The PDK used here is IHP SG13G2 with a modified .lib file: the timing, capacitance and power values were changed, while the .lef, .gds and wire RC files are unchanged. All results below are for the modified .lib, and differ from what the original PDK gives.

$ cat src/rtl/shared_adder_arbiter.sv
// Round-robin arbiter sharing one WIDTH-bit adder between N_REQ requesters.
// The carry is kept in the sum MSB, and each result is held under a valid/ready output handshake.
module shared_adder_arbiter #(
    parameter  int N_REQ = 4,
    parameter  int WIDTH = 8,
    localparam int ID_W  = $clog2(N_REQ)
) (
    input  logic                   clk,
    input  logic                   rst_n,
    input  logic [N_REQ-1:0]       req,
    input  logic [N_REQ*WIDTH-1:0] a_flat,
    input  logic [N_REQ*WIDTH-1:0] b_flat,
    output logic [N_REQ-1:0]       gnt,
    output logic                   sum_valid,
    output logic [WIDTH:0]         sum,
    output logic [ID_W-1:0]        sum_id,
    input  logic                   sum_ready,
    output logic                   state_dbg
);

    // Handshake: a result transfers on a rising edge where sum_valid && sum_ready;
    // requester i's operands are consumed on a rising edge where gnt[i] is high.
    typedef enum logic {
        ST_EMPTY = 1'b0,
        ST_FULL  = 1'b1
    } state_e;

    state_e           state_q;
    logic [ID_W-1:0]  rr_ptr_q;
    logic [WIDTH:0]   sum_q;
    logic [ID_W-1:0]  sum_id_q;

    logic [WIDTH:0]   sum_d;
    logic [ID_W-1:0]  sel_idx;
    logic [ID_W-1:0]  rr_next;
    logic [WIDTH-1:0] a_sel;
    logic [WIDTH-1:0] b_sel;
    logic             found;
    logic             can_accept;
    logic             grant_en;

    assign can_accept = (state_q == ST_EMPTY) || sum_ready;

    // Search upward from rr_ptr_q, wrapping modulo N_REQ; N_REQ need not be a power of two.
    always_comb begin
        int cand;
        sel_idx = rr_ptr_q;
        found   = 1'b0;
        cand    = 0;
        for (int k = 0; k < N_REQ; k++) begin
            cand = int'(rr_ptr_q) + k;
            if (cand >= N_REQ) begin
                cand = cand - N_REQ;
            end
            if (!found && req[cand]) begin
                found   = 1'b1;
                sel_idx = ID_W'(cand);
            end
        end
    end

    // Reset gates the grant so no requester believes it was served while rst_n is low.
    assign grant_en = rst_n && can_accept && found;

    always_comb begin
        gnt = '0;
        if (grant_en) begin
            gnt[sel_idx] = 1'b1;
        end
    end

    assign rr_next = (sel_idx == ID_W'(N_REQ - 1)) ? '0 : sel_idx + 1'b1;

    assign a_sel = a_flat[sel_idx*WIDTH +: WIDTH];
    assign b_sel = b_flat[sel_idx*WIDTH +: WIDTH];
    assign sum_d = {1'b0, a_sel} + {1'b0, b_sel};

    always_ff @(posedge clk or negedge rst_n) begin
        if (!rst_n) begin
            state_q  <= ST_EMPTY;
            rr_ptr_q <= '0;
            sum_q    <= '0;
            sum_id_q <= '0;
        end else begin
            if (grant_en) begin
                sum_q    <= sum_d;
                sum_id_q <= sel_idx;
                rr_ptr_q <= rr_next;
            end
            case (state_q)
                ST_EMPTY: begin
                    if (grant_en) begin
                        state_q <= ST_FULL;
                    end
                end
                ST_FULL: begin
                    // A grant in the same cycle as a drain replaces the result and stays FULL.
                    if (!grant_en && sum_ready) begin
                        state_q <= ST_EMPTY;
                    end
                end
                default: state_q <= ST_EMPTY;
            endcase
        end
    end

    assign sum_valid = (state_q == ST_FULL);
    assign sum       = sum_q;
    assign sum_id    = sum_id_q;
    assign state_dbg = state_q;

endmodule

$ cat config.mk
export PLATFORM = ihp-sg13g2
export DESIGN_NAME = shared_adder_arbiter
export DESIGN_NICKNAME = d
export VERILOG_FILES = /design/src/rtl/shared_adder_arbiter.sv
export SDC_FILE = /design/constraint.sdc
export NUM_CORES = 1
export LEC_CHECK = 0
export BUFFER_PORTS_ARGS = -buffer_cell sg13g2_buf_2
export CAP_MARGIN = 25
export CORE_UTILIZATION = 43
export CTS_BUF_LIST = sg13g2_buf_8
export CTS_CLUSTER_SIZE = 6
export DETAILED_ROUTE_END_ITERATION = 10
export LIB_FILES = /design/modified/sg13g2_stdcell_typ_1p20V_25C.lib
export PLACE_DENSITY = 0.81
export SYNTH_ARGS = -nofsm -noshare
export SYNTH_HDL_FRONTEND = slang
export SYNTH_SLANG_ARGS = --single-unit
$ cat constraint.sdc
create_clock -name clk -period 3.1 [get_ports clk]
set_clock_uncertainty 0.1 [all_clocks]
set_input_delay 0.155 -clock clk [delete_from_list [all_inputs] [get_ports clk]]
set_output_delay 0.155 -clock clk [all_outputs]
set_load 0.03 [all_outputs]
$ cat ihp-sg13g2_excerpts/config.mk
# Excerpt of ihp-sg13g2/config.mk
# The design's config.mk overrides what is set with ?=.
export DONT_USE_CELLS += \
sg13g2_lgcp_1 \
sg13g2_sighold \
sg13g2_slgcp_1 \
sg13g2_dfrbp_2
export IO_PLACER_V ?= Metal2
export IO_PLACER_H ?= Metal3
export CORE_MARGIN ?= 17.5
export PLACE_DENSITY ?= 0.65
export MIN_ROUTING_LAYER    ?= Metal2
export MAX_ROUTING_LAYER    ?= Metal5
$ cat ihp-sg13g2_excerpts/tech.lef
# Excerpt of ihp-sg13g2/lef/sg13g2_tech.lef
LAYER Metal1
  TYPE ROUTING ;
  DIRECTION HORIZONTAL ;
  PITCH 0.42 ;
  WIDTH 0.16 ;
END Metal1
LAYER Metal2
  TYPE ROUTING ;
  DIRECTION VERTICAL ;
  PITCH 0.48 ;
  WIDTH 0.20 ;
END Metal2
LAYER Metal3
  TYPE ROUTING ;
  DIRECTION HORIZONTAL ;
  PITCH 0.42 ;
  WIDTH 0.20 ;
END Metal3
LAYER Metal4
  TYPE ROUTING ;
  DIRECTION VERTICAL ;
  PITCH 0.48 ;
  WIDTH 0.20 ;
END Metal4
LAYER Metal5
  TYPE ROUTING ;
  DIRECTION HORIZONTAL ;
  PITCH 0.42 ;
  WIDTH 0.20 ;
END Metal5
# Excerpt of ihp-sg13g2/lef/sg13g2_stdcell.lef
SITE CoreSite
  CLASS CORE ;
  SIZE 0.48 BY 3.78 ;
END CoreSite
$ cat ihp-sg13g2_excerpts/setRC.tcl
# Excerpt of ihp-sg13g2/setRC.tcl
# kohm/um and pF/um, for estimates until the routed wires are extracted.
set_layer_rc -layer Metal2 -resistance 2.53519E-03 -capacitance 1.69121E-04
set_layer_rc -layer Metal3 -resistance 1.54329E-03 -capacitance 1.82832E-04
set_layer_rc -layer Metal4 -resistance 6.31424E-04 -capacitance 1.66454E-04
set_layer_rc -layer Metal5 -resistance 6.84051E-04 -capacitance 8.57431E-05
set_wire_rc -signal -resistance 2.07259E-03 -capacitance 1.73072E-04
set_wire_rc -clock -resistance 2.48603E-03 -capacitance 1.44812E-04
$ cat ihp-sg13g2_excerpts/modified/cells.lib
/* Modified .lib (not the original IHP SG13G2 values) */
/* Excerpt of the modified library that the flow read. It holds, for a selection of cell families,
   the type with the most total area after synthesis (run 1). It also covers part of the worst setup
   path after layout (run 1). Delay tables are given for some arcs of that path, cut to the rows and
   columns near its slews and loads. Of an arc's conditions, only those that set its delay on the
   path are kept. The other tables are samples, cut to their first index points. Everything else is
   left out. */
/* /design/modified/sg13g2_stdcell_typ_1p20V_25C.lib (modified) */
library (sg13g2_stdcell_typ_1p20V_25C) {
  delay_model : table_lookup;
  capacitive_load_unit (1,pf);
  leakage_power_unit : "1pW";
  time_unit : "1ns";
  voltage_unit : "1V";
  nom_voltage : 1.2;
  power_lut_template (POWER_7x7ds1) {
    variable_1 : input_transition_time;
    variable_2 : total_output_net_capacitance;
  }
  lu_table_template (TIMING_DELAY_7x7ds1) {
    variable_1 : input_net_transition;
    variable_2 : total_output_net_capacitance;
  }
  power_lut_template (passive_POWER_7x1ds1) {
    variable_1 : input_transition_time;
  }
  cell (sg13g2_a21oi_1) {
    area : 9.072;
    cell_leakage_power : 122.49;
    pin (Y) {
      direction : "output";
      function : "!((A1*A2)+B1)";
      max_capacitance : 0.3;
    }
    pin (A1) {
      direction : "input";
      capacitance : 0.00217002;
    }
    pin (A2) {
      direction : "input";
      capacitance : 0.00219563;
    }
    pin (B1) {
      direction : "input";
      capacitance : 0.00207237;
    }
  }
  cell (sg13g2_a22oi_1) {
    area : 10.8486;
    pin (Y) {
      direction : "output";
      function : "!((A1*A2)+(B1*B2))";
      max_capacitance : 0.3;
      timing () {
        related_pin : "B1";
        timing_sense : negative_unate;
        timing_type : combinational;
        when : "(A1 * !A2)";
        cell_rise (TIMING_DELAY_7x7ds1) {
          index_1 ("0.0186, 0.0966");
          index_2 ("0.001, 0.0234, 0.039");
          values ( \
            "0.109463, 0.363427, 0.536613", \
            "0.16818, 0.432436, 0.606157" \
          );
        }
      }
    }
    pin (A1) {
      direction : "input";
      capacitance : 0.0022346;
    }
    pin (A2) {
      direction : "input";
      capacitance : 0.0022289;
    }
    pin (B1) {
      direction : "input";
      capacitance : 0.00218727;
    }
    pin (B2) {
      direction : "input";
      capacitance : 0.00217108;
    }
  }
  cell (sg13g2_buf_16) {
    area : 45.36;
    cell_leakage_power : 1205.29;
    pin (X) {
      direction : "output";
      function : "A";
      max_capacitance : 4.8;
    }
    pin (A) {
      direction : "input";
      capacitance : 0.0132989;
    }
  }
  cell (sg13g2_buf_8) {
    area : 23.5872;
    pin (X) {
      direction : "output";
      function : "A";
      max_capacitance : 2.4;
      timing () {
        related_pin : "A";
        timing_sense : positive_unate;
        timing_type : combinational;
        cell_rise (TIMING_DELAY_7x7ds1) {
          index_1 ("0.174, 0.3294, 0.6408");
          index_2 ("0.001, 0.1872");
          values ( \
            "0.218811, 0.359374", \
            "0.284611, 0.433431", \
            "0.375335, 0.541834" \
          );
        }
      }
    }
    pin (A) {
      direction : "input";
      capacitance : 0.00668131;
    }
  }
  cell (sg13g2_dfrbpq_1) {
    area : 48.9888;
    cell_leakage_power : 520.726;
    pin (Q) {
      direction : "output";
      function : "IQ";
      max_capacitance : 0.3;
    }
    pin (CLK) {
      direction : "input";
      capacitance : 0.00196647;
      internal_power () {
        rise_power (passive_POWER_7x1ds1) {
          index_1 ("0.0186, 0.0966, 0.174");
          values ( \
            "0.0167911, 0.016204, 0.0162441" \
          );
        }
      }
    }
    pin (D) {
      direction : "input";
      capacitance : 0.00100793;
    }
    pin (RESET_B) {
      direction : "input";
      capacitance : 0.00361153;
    }
    ff (IQ,IQN) {
      clear : "RESET_B'";
      clocked_on : "CLK";
      next_state : "D";
    }
  }
  cell (sg13g2_dfrbpq_2) {
    area : 50.8032;
    pin (Q) {
      direction : "output";
      function : "IQ";
      max_capacitance : 0.6;
      timing () {
        related_pin : "CLK";
        timing_sense : non_unate;
        timing_type : rising_edge;
        cell_rise (TIMING_DELAY_7x7ds1) {
          index_1 ("0.0186, 0.0966");
          index_2 ("0.001, 0.0468");
          values ( \
            "0.227771, 0.325373", \
            "0.278838, 0.376428" \
          );
        }
      }
    }
    pin (CLK) {
      direction : "input";
      capacitance : 0.00197313;
    }
    pin (D) {
      direction : "input";
      capacitance : 0.00101053;
    }
    pin (RESET_B) {
      direction : "input";
      capacitance : 0.00364281;
    }
    ff (IQ,IQN) {
      clear : "RESET_B'";
      clocked_on : "CLK";
      next_state : "D";
    }
  }
  cell (sg13g2_inv_1) {
    area : 5.4432;
    cell_leakage_power : 64.2633;
    pin (Y) {
      direction : "output";
      function : "!(A)";
      max_capacitance : 0.3;
    }
    pin (A) {
      direction : "input";
      capacitance : 0.00240866;
    }
  }
  cell (sg13g2_inv_4) {
    area : 10.8864;
    pin (Y) {
      direction : "output";
      function : "!(A)";
      max_capacitance : 1.2;
      timing () {
        related_pin : "A";
        timing_sense : negative_unate;
        timing_type : combinational;
        cell_fall (TIMING_DELAY_7x7ds1) {
          index_1 ("0.0186, 0.0966, 0.174");
          index_2 ("0.001, 0.0936, 0.156");
          values ( \
            "0.028951, 0.128363, 0.190359", \
            "0.0569249, 0.209465, 0.276907", \
            "0.0710823, 0.269896, 0.349533" \
          );
        }
      }
    }
    pin (A) {
      direction : "input";
      capacitance : 0.00942572;
    }
  }
  cell (sg13g2_mux4_1) {
    area : 38.1024;
    cell_leakage_power : 613.767;
    pin (X) {
      direction : "output";
      function : "(A0*(!S0*!S1))+(A1*(S0*!S1))+(A2*(!S0*S1))+(A3*(S0*S1))";
      max_capacitance : 0.3;
      timing () {
        related_pin : "S0";
        timing_sense : negative_unate;
        timing_type : combinational;
        when : "(A2 * !A3 * S1)";
        cell_fall (TIMING_DELAY_7x7ds1) {
          index_1 ("0.0186, 0.0966");
          index_2 ("0.001, 0.0234");
          values ( \
            "0.229905, 0.325419", \
            "0.276625, 0.371973" \
          );
        }
      }
      internal_power () {
        related_pin : "S1";
        rise_power (POWER_7x7ds1) {
          index_1 ("0.0186, 0.0966, 0.174");
          index_2 ("0.001, 0.0234");
          values ( \
            "0.0120471, 0.0125318", \
            "0.0125224, 0.0131095", \
            "0.0129629, 0.013407" \
          );
        }
      }
    }
    pin (A0) {
      direction : "input";
      capacitance : 0.00250416;
    }
    pin (A1) {
      direction : "input";
      capacitance : 0.00248377;
    }
    pin (A2) {
      direction : "input";
      capacitance : 0.00250295;
    }
    pin (A3) {
      direction : "input";
      capacitance : 0.00255853;
    }
    pin (S0) {
      direction : "input";
      capacitance : 0.0074239;
    }
    pin (S1) {
      direction : "input";
      capacitance : 0.00451624;
    }
  }
  cell (sg13g2_nand2_1) {
    area : 7.2576;
    cell_leakage_power : 77.1833;
    pin (Y) {
      direction : "output";
      function : "!(A*B)";
      max_capacitance : 0.3;
      timing () {
        related_pin : "A";
        timing_sense : negative_unate;
        timing_type : combinational;
        cell_rise (TIMING_DELAY_7x7ds1) {
          index_1 ("0.0186, 0.0966, 0.174");
          index_2 ("0.001, 0.0234, 0.039");
          values ( \
            "0.0247626, 0.0946777, 0.141805", \
            "0.0476391, 0.141169, 0.189977", \
            "0.0590554, 0.178006, 0.232643" \
          );
        }
      }
      internal_power () {
        related_pin : "B";
        rise_power (POWER_7x7ds1) {
          index_1 ("0.0186, 0.0966, 0.174");
          index_2 ("0.001, 0.0234, 0.039");
          values ( \
            "0.00318413, 0.00342496, 0.00338467", \
            "0.00293511, 0.00320275, 0.00321124", \
            "0.00312502, 0.00310209, 0.00316267" \
          );
        }
      }
    }
    pin (A) {
      direction : "input";
      capacitance : 0.00210673;
    }
    pin (B) {
      direction : "input";
      capacitance : 0.00217403;
    }
  }
  cell (sg13g2_nor2_1) {
    area : 7.2576;
    cell_leakage_power : 125.214;
    pin (Y) {
      direction : "output";
      function : "!(A+B)";
      max_capacitance : 0.3;
      timing () {
        related_pin : "A";
        timing_sense : negative_unate;
        timing_type : combinational;
        cell_rise (TIMING_DELAY_7x7ds1) {
          index_1 ("0.0186, 0.0966, 0.174");
          index_2 ("0.001, 0.0234, 0.039");
          values ( \
            "0.0662777, 0.273209, 0.41506", \
            "0.103665, 0.322383, 0.464711", \
            "0.123979, 0.36529, 0.509433" \
          );
        }
      }
    }
    pin (A) {
      direction : "input";
      capacitance : 0.00234132;
    }
    pin (B) {
      direction : "input";
      capacitance : 0.00224768;
    }
  }
  cell (sg13g2_o21ai_1) {
    area : 9.072;
    cell_leakage_power : 154.501;
    pin (Y) {
      direction : "output";
      function : "!((A1+A2)*B1)";
      max_capacitance : 0.3;
      timing () {
        related_pin : "A2";
        timing_sense : negative_unate;
        timing_type : combinational;
        cell_rise (TIMING_DELAY_7x7ds1) {
          index_1 ("0.0966, 0.174, 0.3294");
          index_2 ("0.001, 0.0234");
          values ( \
            "0.173158, 0.496424", \
            "0.213828, 0.564986", \
            "0.272502, 0.692439" \
          );
        }
      }
    }
    pin (A1) {
      direction : "input";
      capacitance : 0.00269724;
    }
    pin (A2) {
      direction : "input";
      capacitance : 0.00267248;
    }
    pin (B1) {
      direction : "input";
      capacitance : 0.0025677;
    }
  }
  cell (sg13g2_or2_1) {
    area : 9.072;
    cell_leakage_power : 128.682;
    pin (X) {
      direction : "output";
      function : "(A+B)";
      max_capacitance : 0.3;
      timing () {
        related_pin : "A";
        timing_sense : positive_unate;
        timing_type : combinational;
        cell_rise (TIMING_DELAY_7x7ds1) {
          index_1 ("0.0186, 0.0966");
          index_2 ("0.001, 0.0234, 0.039");
          values ( \
            "0.0806044, 0.174948, 0.237057", \
            "0.133748, 0.22884, 0.291025" \
          );
        }
      }
    }
    pin (A) {
      direction : "input";
      capacitance : 0.00264156;
    }
    pin (B) {
      direction : "input";
      capacitance : 0.00245792;
    }
  }
  cell (sg13g2_xnor2_1) {
    area : 14.5152;
    cell_leakage_power : 225.93;
    pin (Y) {
      direction : "output";
      function : "!(A^B)";
      max_capacitance : 0.3;
      timing () {
        related_pin : "A";
        timing_sense : positive_unate;
        timing_type : combinational;
        when : "B";
        cell_fall (TIMING_DELAY_7x7ds1) {
          index_1 ("0.0966, 0.174, 0.3294");
          index_2 ("0.001, 0.0234");
          values ( \
            "0.210266, 0.401277", \
            "0.256443, 0.448396", \
            "0.322763, 0.516853" \
          );
        }
      }
    }
    pin (A) {
      direction : "input";
      capacitance : 0.00399147;
    }
    pin (B) {
      direction : "input";
      capacitance : 0.0036127;
    }
  }
}
# results with the modified .lib
Yosys cells after proc, flatten, opt, wreduce, memory -nomap -nowiden
Cells that the tools add are included.
{ "totals": {"ff_bits": 14, "in_bits": 71, "out_inout_bits": 17, "word_cells": 70} }
{ "classes": {"addsub": 9, "n_lt_le_gt_ge": 10, "n_eq_ne": 1, "shifts": 2, "muxes": 31, "bitwise_logic": 1, "reduce_logical": 12} }
{ "op_table": {"columns": ["cell", "n"], "rows": [
  ["32-bit by 4-bit < comparator with 1-bit output, second input constant", 4],
  ["32-bit two-way mux", 4],
  ["32-bit by 6-bit variable part select with 8-bit output", 2],
  ["1-bit two-way mux", 15],
  ["3-bit by 3-bit subtractor with 4-bit output, second input constant", 3],
  ["2-bit two-way mux", 5],
  ["8-bit by 8-bit adder with 9-bit output", 1],
  ["3-bit greater-or-equal comparator, second input constant", 3],
  ["1-bit binary-select mux with 2-bit select", 4],
  ["1-bit logical AND", 7],
  ["2-bit by 2-bit adder with 3-bit output, second input constant", 2],
  ["1-bit logical NOT", 4],
  ["4-bit two-way mux", 1],
  ["2-bit by 3-bit subtractor with 4-bit output, second input constant", 1],
  ["2-bit by 1-bit adder with 3-bit output, second input constant", 1],
  ["2-bit by 3-bit greater-or-equal comparator with 1-bit output, second input constant", 1],
  ["2-bit by 3-bit < comparator with 1-bit output, second input constant", 1],
  ["2-bit by 1-bit adder with 2-bit output, second input constant", 1],
  ["1-bit demux with 2-bit select", 1],
  ["2-bit == test, second input constant", 1],
  ["2-bit by 1-bit greater-or-equal comparator with 1-bit output, second input constant", 1],
  ["1-bit one-hot mux with 2 select lines", 1],
  ["1-bit logical OR", 1],
  ["1-bit NOT", 1]
]} }

Logic depth before layout (Yosys ltp)
Gate-level depths: netlist (run 1).
{ "logic_depth": {"depth_word": 20, "mapped_depth": 13, "depth_no_buf": 10} }

Worst setup path after synthesis (run 1)
No wires, ideal clock.
{ "synth_path": {"path_kind": "register to register", "startpoint": "register rr_ptr_q[0]", "endpoint": "register sum_q[5], in the netlist sum[5]", "setup_ns": 0.200, "t_arrival_ns": 2.616, "t_required_ns": 2.800, "slack_ns": 0.184, "path_stages_with_launch": 13, "path_buffers": 2, "period_less_slack_ns": 2.916, "cell_sequence": "dfrbpq_1 > inv_2 > a21o_1 > a22oi_1 > buf_4 > buf_16 > mux4_1 > a22oi_1 > nor3_2 > o21ai_1 > a21oi_2 > xnor2_1 > o21ai_1"} }
{ "synth_between": {"elab_chain_cells": 17, "elab_cells_between_ends": 45, "cone_classes": "add/sub (8); order compare (4); shift (2); mux (24); reduce/logical (7)"} }
{ "synth_lines": {"columns": ["item", "line", "rtl"], "rows": [
  ["start, declared", "29", "logic [ID_W-1:0] rr_ptr_q;"],
  ["start signal, assigned", "88", "rr_ptr_q <= rr_next;"],
  ["branches (longest 17 deep; another with 3-bit by 3-bit subtractor with 4-bit output)", null, null],
  ["end signal, assigned", "86", "sum_q <= sum_d;"],
  ["end, declared", "30", "logic [WIDTH:0] sum_q;"]
]} }
Parallel ways; which one is timed is not known. The select of a mux whose other input is x is not followed.
A chain may end at the register's enable or synchronous reset.

Worst setup path after layout (run 1)
{ "layout_path": {"startpoint": "register rr_ptr_q[0]", "endpoint": "register sum_q[3], in the netlist sum[3]"} }
Same word-level chain as after synthesis.

The excerpt's cells in the synthesized netlist (run 1)
{ "synth_cell_usage": {"columns": ["cell", "n", "total_area_um2"], "rows": [
  ["dfrbpq_1", 14, 685.8],
  ["mux4_1", 16, 609.6],
  ["nand2_1", 20, 145.2],
  ["o21ai_1", 15, 136.1],
  ["xnor2_1", 9, 130.6],
  ["nor2_1", 16, 116.1],
  ["a21oi_1", 5, 45.4],
  ["buf_16", 1, 45.4],
  ["a22oi_1", 3, 32.5],
  ["inv_1", 5, 27.2],
  ["buf_8", 1, 23.6],
  ["or2_1", 2, 18.1],
  ["types not in the excerpt (16)", 39, 431.8],
  ["all cells", 146, 2447.5]
]} }

Cell delays on the worst setup path of the routed design (run 1)
Loads are pin plus wire capacitance. Wire resistance can move a delay away from a plain table lookup.
{ "layout_path_start": {"path_kind": "register to register", "launch_clock_arrival_ns": 0.2397} }
{ "layout_arcs": {"columns": ["cell", "arc", "edges", "wire_delay_in_ns", "input_slew_ns", "load_cap_pF", "cell_delay_ns"], "rows": [
  ["dfrbpq_2", "CLK -> Q", "rise -> rise", 0.0000, 0.0465, 0.0200, 0.2863],
  ["inv_4", "A -> Y", "rise -> fall", 0.0004, 0.0718, 0.0112, 0.0630],
  ["a21o_1", "A1 -> X", "fall -> fall", 0.0001, 0.0412, 0.0038, 0.2085],
  ["a22oi_1", "B1 -> Y", "fall -> rise", 0.0000, 0.0572, 0.0094, 0.2358],
  ["buf_8", "A -> X", "rise -> rise", 0.0001, 0.2253, 0.0598, 0.2852],
  ["mux4_1", "S0 -> X", "rise -> fall", 0.0016, 0.0908, 0.0121, 0.3202],
  ["a22oi_1", "B2 -> Y", "fall -> rise", 0.0001, 0.0771, 0.0084, 0.2219],
  ["buf_1", "A -> X", "rise -> rise", 0.0001, 0.2145, 0.0034, 0.2195],
  ["or2_1", "A -> X", "rise -> rise", 0.0000, 0.0584, 0.0079, 0.1369],
  ["a21oi_1", "A1 -> Y", "rise -> fall", 0.0000, 0.0648, 0.0049, 0.1434],
  ["xnor2_1", "A -> Y", "fall -> fall", 0.0000, 0.1053, 0.0060, 0.2582],
  ["o21ai_1", "A2 -> Y", "fall -> rise", 0.0001, 0.1260, 0.0034, 0.2248]
]} }
{ "layout_path_end": {"t_arrival_ns": 2.8460, "t_required_ns": 3.0270, "slack_ns": 0.1810} }

# results with the modified .lib
==> results.yml, run 1 <==
setup_path:
  path_max_fanout: 8
  rr_endpoint: "sum[3]"
  timing.rr.start: "rr_ptr_q[0]"
  critPathTopFamily: "compound AO/OA/AOI/OAI gates"
  worst_ep_required_time_ns: 3.03
  critical_path_cell_count: 11
  start_kind: "register"
  critPathMaxStageDelay_ns: 0.32
  reg2reg_depth: 11
  crit_arrival_ns: 2.85
  path_cells: "inv_4, a21o_1, a22oi_1, buf_8, mux4_1, a22oi_1, buf_1, or2_1, a21oi_1, xnor2_1, o21ai_1"
  cp_num_buf_inv: 3
  end_kind: "register"
  crit_top_cell: "a22oi_1"
  regToRegSetupSlack_ns: 0.18
  cp_slowest_cell: "mux4_1"
  critPathKind: "register to register"
synthesis:
  synthCells: 146
  avgSynthCellArea_um2: 16.8
  synthMuxAreaShare_pct: 26.4
  syn_area_um2: 2450
  yosysTopAreaCellShare_pct: 28.0
  synth_xor_area_share_pct: 8.90
  synthDistinctLibCells: 28
  synth_comb_area_leader: "multiplexers"
  ys_seq_area_share_pct: 28.0
  synth-simple-area-share_pct: 19.0
  ys_warn_count: 1
  yosys.area.top_type: "dfrbpq_1"
  ys_ff_latch: 14
  synth_area_leaders: "dfrbpq_1 (28%), mux4_1 (25%), nand2_1 (5.9%)"
  synth_compound_area_share_pct: 10.4
  synth_nets: 217
drt:
  routedWlPerCell_um: 24.7
  drc: 0
  dr.pass1.iters: 4
  vias: 1362
  wl_metal2_um: 3310
  routed-wl-metal4_um: 78
  routed.top_layer: "Metal4"
  drt_iter0_markers: 92
  via_per_inst: 5.43
  antenna_left: 0
  wl_metal3_um: 2810
  drt_wl_total_um: 6190
cts:
  htree_levels: 1
  numCtsBuffers: 3
  max-clock-path-buffers: 2
  cts_sinks: 14
  holdBufCountCts: 0
  tritoncts: "done"
  path_clk_slew_ns: 0.05
  insertion_delay_ns: 0.24
  cts_root_buffer: "buf_8"
grt:
  antenna_found_initial: 0
  grt_overflow: 0
  grt_pass1_wl_um: 8900
  grt_pass1_vias: 1385
  grt_usage_pct: 6.52
  grt_max_degree: 9
cells_and_area:
  fin_util_pct: 63.6
  drive_gt1_share_pct: 40.2
  fin_nets: 324
  final_cell_mix: "buf_2 (88), nand2_1 (20), buf_1 (20)"
  antenna_cells: 0
  mostFrequentLayoutCell: "buf_2"
  areaGrowthSynthToFinish_pct: 39.7
floorplanning:
  die_x_um: 110
  core_um2: 5380
  nWellTaps: 0
  die_y_um: 110
  die_area_um2: 12200
  initial_core_util_pct: 45.5
  ios: 88
  row_count: 19
job:
  max-cap-violations: 0
timing:
  fin_crit_sh_pct: 94.2
  fin_crit_ns: 2.92
  finalSetupViolCount: 0
  drv_fanout: 0
  finalMaxSlewViolations: 0
  rsz0062_at_grt: "yes"
  tightest_slew_ns: 0.367
  timing.fmax_ghz: 0.343
  slew_headroom_pct: 85.3
  hold_violations: 0
hold_path:
  hp-class: "input port to register"
  hold_path_end: "state_dbg"
  hold_depth: 3
  hold_path_startpoint: "sum_ready"
outcome:
  outcome: "completed"
place:
  dp.final_hpwl_um: 5200
  portBuffers: 87
  gp_congestion: 0.589
power:
  power_density_nw_per_um2: 483
  max-vdd-ir-drop_v: 0.00216
  power_leakage_nw: 213
  p_total_mw: 1.65
[synthesized netlist by cell type, drive strengths merged]
cell	n
nand3	3
nor2	17
mux2	2
a21oi	6
mux4	16
nand2	20
a22oi	3
nor2b	3
nand4	1
buf	10
nor3	7
dfrbpq	14
inv	6
nand2b	3
or2	2
a21o	2
o21ai	15
xor2	6
xnor2	9
nor4	1
[through the flow]
step                      TNS (ns)  cells  instance area (um^2)  setup slack [ns]  hold WS (ns)
after floorplan                  0    146                  2450             0.184         0.185
after global placement           0    240                  3220          0.000994         0.270
after detailed placement    -0.163    240                  3220           -0.0682         0.292
after CTS                        0    243                  3300            0.0564        0.0798
after global routing        -0.205    251                  3420            -0.116        0.0913
final                            0    251                  3420             0.181        0.0865
[routing by layer]
layer   vias up  GRT usage (%)
Metal4        0              0
Metal3       16           10.8
Metal1      760              -
Metal2      586           16.0
Metal5        -              0
[worst register-to-register path, stage by stage, from the launching register on]
cell and delay [ns]:
dfrbpq_2 0.29, inv_4 0.06, a21o_1 0.21, a22oi_1 0.24, buf_8 0.29, mux4_1 0.32
a22oi_1 0.22, buf_1 0.22, or2_1 0.14, a21oi_1 0.14, xnor2_1 0.26, o21ai_1 0.22
[where the power goes]
part / switching [mW] / internal (mW)
combinational: 0.324 / 0.633
clock: 0.0307 / 0.0999
sequential: 0.0273 / 0.535
total: 0.382 / 1.27
[registers in the layout, indices dropped and copies added, names as in the netlist]
signal and count:
sum 9, rr_ptr_q 2, sum_id 2, state_dbg 1
[logic make-up after synthesis]
kind of cell,Yosys count
AOI/OAI and AO/OA,26
xor gates and xnor gates,15
buffers and inverters,16
DFF,14
muxes,18
and+or+nand+nor,57
[worst max path at each step]
stage | from | end | slack [ns]
5_1_grt | rr_ptr_q[1] | sum[5] | -0.12
3_3_place_gp | req[2] | sum[6] | 0.001
6_report | rr_ptr_q[0] | sum[3] | 0.18
3_5_place_dp | req[0] | sum[5] | -0.07
4_1_cts | rr_ptr_q[0] | sum[5] | 0.06
2_1_floorplan | rr_ptr_q[0] | sum[5] | 0.18
[area by class of cell]
type | count | area (um^2)
clock buffers | 3 | 70.8
fillers | 300 | 1960
inverters | 6 | 38.1
multi-input cells | 116 | 1580
flip-flops and latches | 14 | 689
repair buffers | 112 | 1040
[repair_timing]
action,in CTS,in global routing
endpoints found under the hold margin,0,0
gates resized for setup,2,10
setup endpoints to repair,3,5
pin swaps,0,13
setup buffers,0,8
Note: power is estimated with default switching activity, not from simulation.
==> run 2, diff against run 1 <==
--- a/config.mk
+++ b/config.mk
@@ -7,12 +7,16 @@
 export LEC_CHECK = 0
 export BUFFER_PORTS_ARGS = -buffer_cell sg13g2_buf_2
 export CAP_MARGIN = 25
-export CORE_UTILIZATION = 43
+export CELL_PAD_IN_SITES_DETAIL_PLACEMENT = 0
+export CELL_PAD_IN_SITES_GLOBAL_PLACEMENT = 2
+export CORE_ASPECT_RATIO = 0.5
+export CORE_UTILIZATION = 25
 export CTS_BUF_LIST = sg13g2_buf_8
 export CTS_CLUSTER_SIZE = 6
 export DETAILED_ROUTE_END_ITERATION = 10
 export LIB_FILES = /design/modified/sg13g2_stdcell_typ_1p20V_25C.lib
-export PLACE_DENSITY = 0.81
+export PLACE_DENSITY = 0.8
+export REMOVE_ABC_BUFFERS = 1
 export SYNTH_ARGS = -nofsm -noshare
 export SYNTH_HDL_FRONTEND = slang
 export SYNTH_SLANG_ARGS = --single-unit
# results with the modified .lib
==> run 2 against run 1 <==
  * First-iteration DRC count down 45%
  * Critical endpoint is now sum[5]
  * Die area rose by 51%
  * Register-to-register slack worse by 0.16 ns
  * Critical path depth stayed put
  * Critical path type unchanged
  * Via count down 0.44%
  * Core utilization down 27 points
  * Worst hold slack gained 0.0055 ns
  * Global-route usage fell by 1.9 points
  * Routed wire length grew 5.1%
  * Combinational power rose by 4.0%
  * Clock power is essentially flat
==> results.yml, run 2 (synthesized netlist as in run 1, its figures left out) <==
outcome:
  outcome: "completed"
cells_and_area:
  areaGrowthSynthToFinish_pct: 42.0
  instances_no_fill: 258
  largest_reg_flops: 9
  antenna_cells: 0
  final_cell_mix: "buf_2 (88), buf_1 (27), nand2_1 (20)"
  drive_gt1_share_pct: 40.3
  fin_nets: 331
  fin_util_pct: 36.7
  mostFrequentLayoutCell: "buf_2"
floorplanning:
  die_y_um: 105
  die_x_um: 175
  die_area_um2: 18400
  nWellTaps: 0
  core_um2: 9470
  row_count: 18
  initial_core_util_pct: 25.8
  ios: 88
power:
  seqPwrFrac_pct: 33.2
  clkPwrFrac_pct: 7.9
  p_int_mw: 1.28
  max-vdd-ir-drop_v: 0.00459
  power_leakage_nw: 636
  p_sw_share_pct: 24.1
  power_density_nw_per_um2: 486
  combPwrFrac_pct: 58.9
  p_sw_mw: 0.408
hold_path:
  hold_path_startpoint: "sum_ready"
  hp-class: "input port to register"
timing:
  finalSetupViolCount: 0
  fin_crit_ns: 3.08
  rsz0062_at_grt: "yes"
  timing.fmax_ghz: 0.325
  slew_headroom_pct: 85.0
  timing.hold.ws_ns: 0.0920
  drv_fanout: 0
  finalMaxSlewViolations: 0
  hold_violations: 0
  fin_crit_sh_pct: 99.2
  tightest_slew_ns: 0.375
drt:
  drt_wl_total_um: 6510
  drc: 0
  vias: 1356
  antenna_left: 0
  via_per_inst: 5.26
  dr.pass1.iters: 4
  drt_iter0_markers: 51
  routedWlPerCell_um: 25.2
setup_path:
  critPathKind: "register to register"
  startpoint: "rr_ptr_q[0]"
  start_kind: "register"
  timing.rr.start: "rr_ptr_q[0]"
  end_kind: "register"
  path_max_fanout: 8
  crit_arrival_ns: 3.01
  worst_ep_required_time_ns: 3.03
job:
  max-cap-violations: 0
cts:
  cts_sinks: 14
  numCtsBuffers: 3
  tritoncts: "done"
  path_clk_slew_ns: 0.05
  max-clock-path-buffers: 2
  htree_levels: 1
  insertion_delay_ns: 0.24
  cts_root_buffer: "buf_8"
place:
  gp_congestion: 0.533
  dp_cells: 252
  dp.final_hpwl_um: 5780
  portBuffers: 87
grt:
  grt_max_degree: 9
  grt_usage_pct: 4.63
  grt_pass1_wl_um: 9840
  grt_pass1_vias: 1482
  grt_overflow: 0
  antenna_found_initial: 0
==> run 2: cell count changes in the layout (fill, tap and decap cells not counted), sizes merged <==
cell / before / now
buf: 115 / 122
==> run 2: repair_timing <==
item | 4_1_cts | 5_1_grt
resized for setup | 13 | 3
hold endpoints to repair | 0 | 0
setup endpoints to repair | 7 | 6
setup buffers | 4 | 0
pin swaps | 11 | 3
hold buffers | 0 | 0
==> run 2: final timing paths <==
check,to,slack [ns],cells past startpoint
min,state_dbg,0.09,3
min reg2reg,sum[8],0.30,2
min in group asynchronous,rr_ptr_q[1],0.20,1
max in group asynchronous,sum[6],2.21,2
max reg2reg,sum[5],0.02,11
max,sum[5],0.02,11
==> run 2: power groups by stage <==
stage	logic (mW)	registers [mW]	clock network, mW
finish	0.995	0.561	0.134
CTS	0.994	0.562	0.135
global placement	0.941	0.562	0
global route	1.09	0.567	0.140
detailed placement	0.949	0.565	0
floorplan	0.700	0.620	0
==> run 2: layout make-up <==
cell class | count | area, um^2
sequential | 14 | 689
clock buffer | 3 | 70.8
fill | 634 | 6000
timing repair buffer | 119 | 1080
inverter | 6 | 38.1
multi-input combinational | 116 | 1600
==> run 2: metal layers <==
layer   wire [um]  vias to the layer above  track usage (%)  part of all wire (%)
Metal1          -                      773                -                     -
Metal2       4030                      567             13.4                    62
Metal3       2380                       16             6.21                    37
Metal4         89                        0                0                   1.4
Metal5          0                        -                0                     0
==> run 2: worst max-delay path, cell delays in order, from the launching register on <==
cell	delay [ns]
dfrbpq_2	0.28
inv_4	0.06
a21o_1	0.21
a22oi_1	0.26
buf_8	0.30
mux4_1	0.31
a22oi_1	0.23
nor3_2	0.13
o21ai_1	0.28
a21oi_2	0.22
xnor2_1	0.27
o21ai_1	0.23
==> run 2: metrics by stage <==
stage                     area [um^2]  setup WS, ns  power [mW]  setup TNS [ns]
final                            3470        0.0246        1.69               0
after global routing             3470        -0.395        1.79           -1.48
after CTS                        3470       -0.0203        1.69         -0.0203
after detailed placement         3310        -0.320        1.51           -1.10
after global placement           3310        -0.230        1.50          -0.677
after floorplan                  2300         -1.12        1.32           -6.82
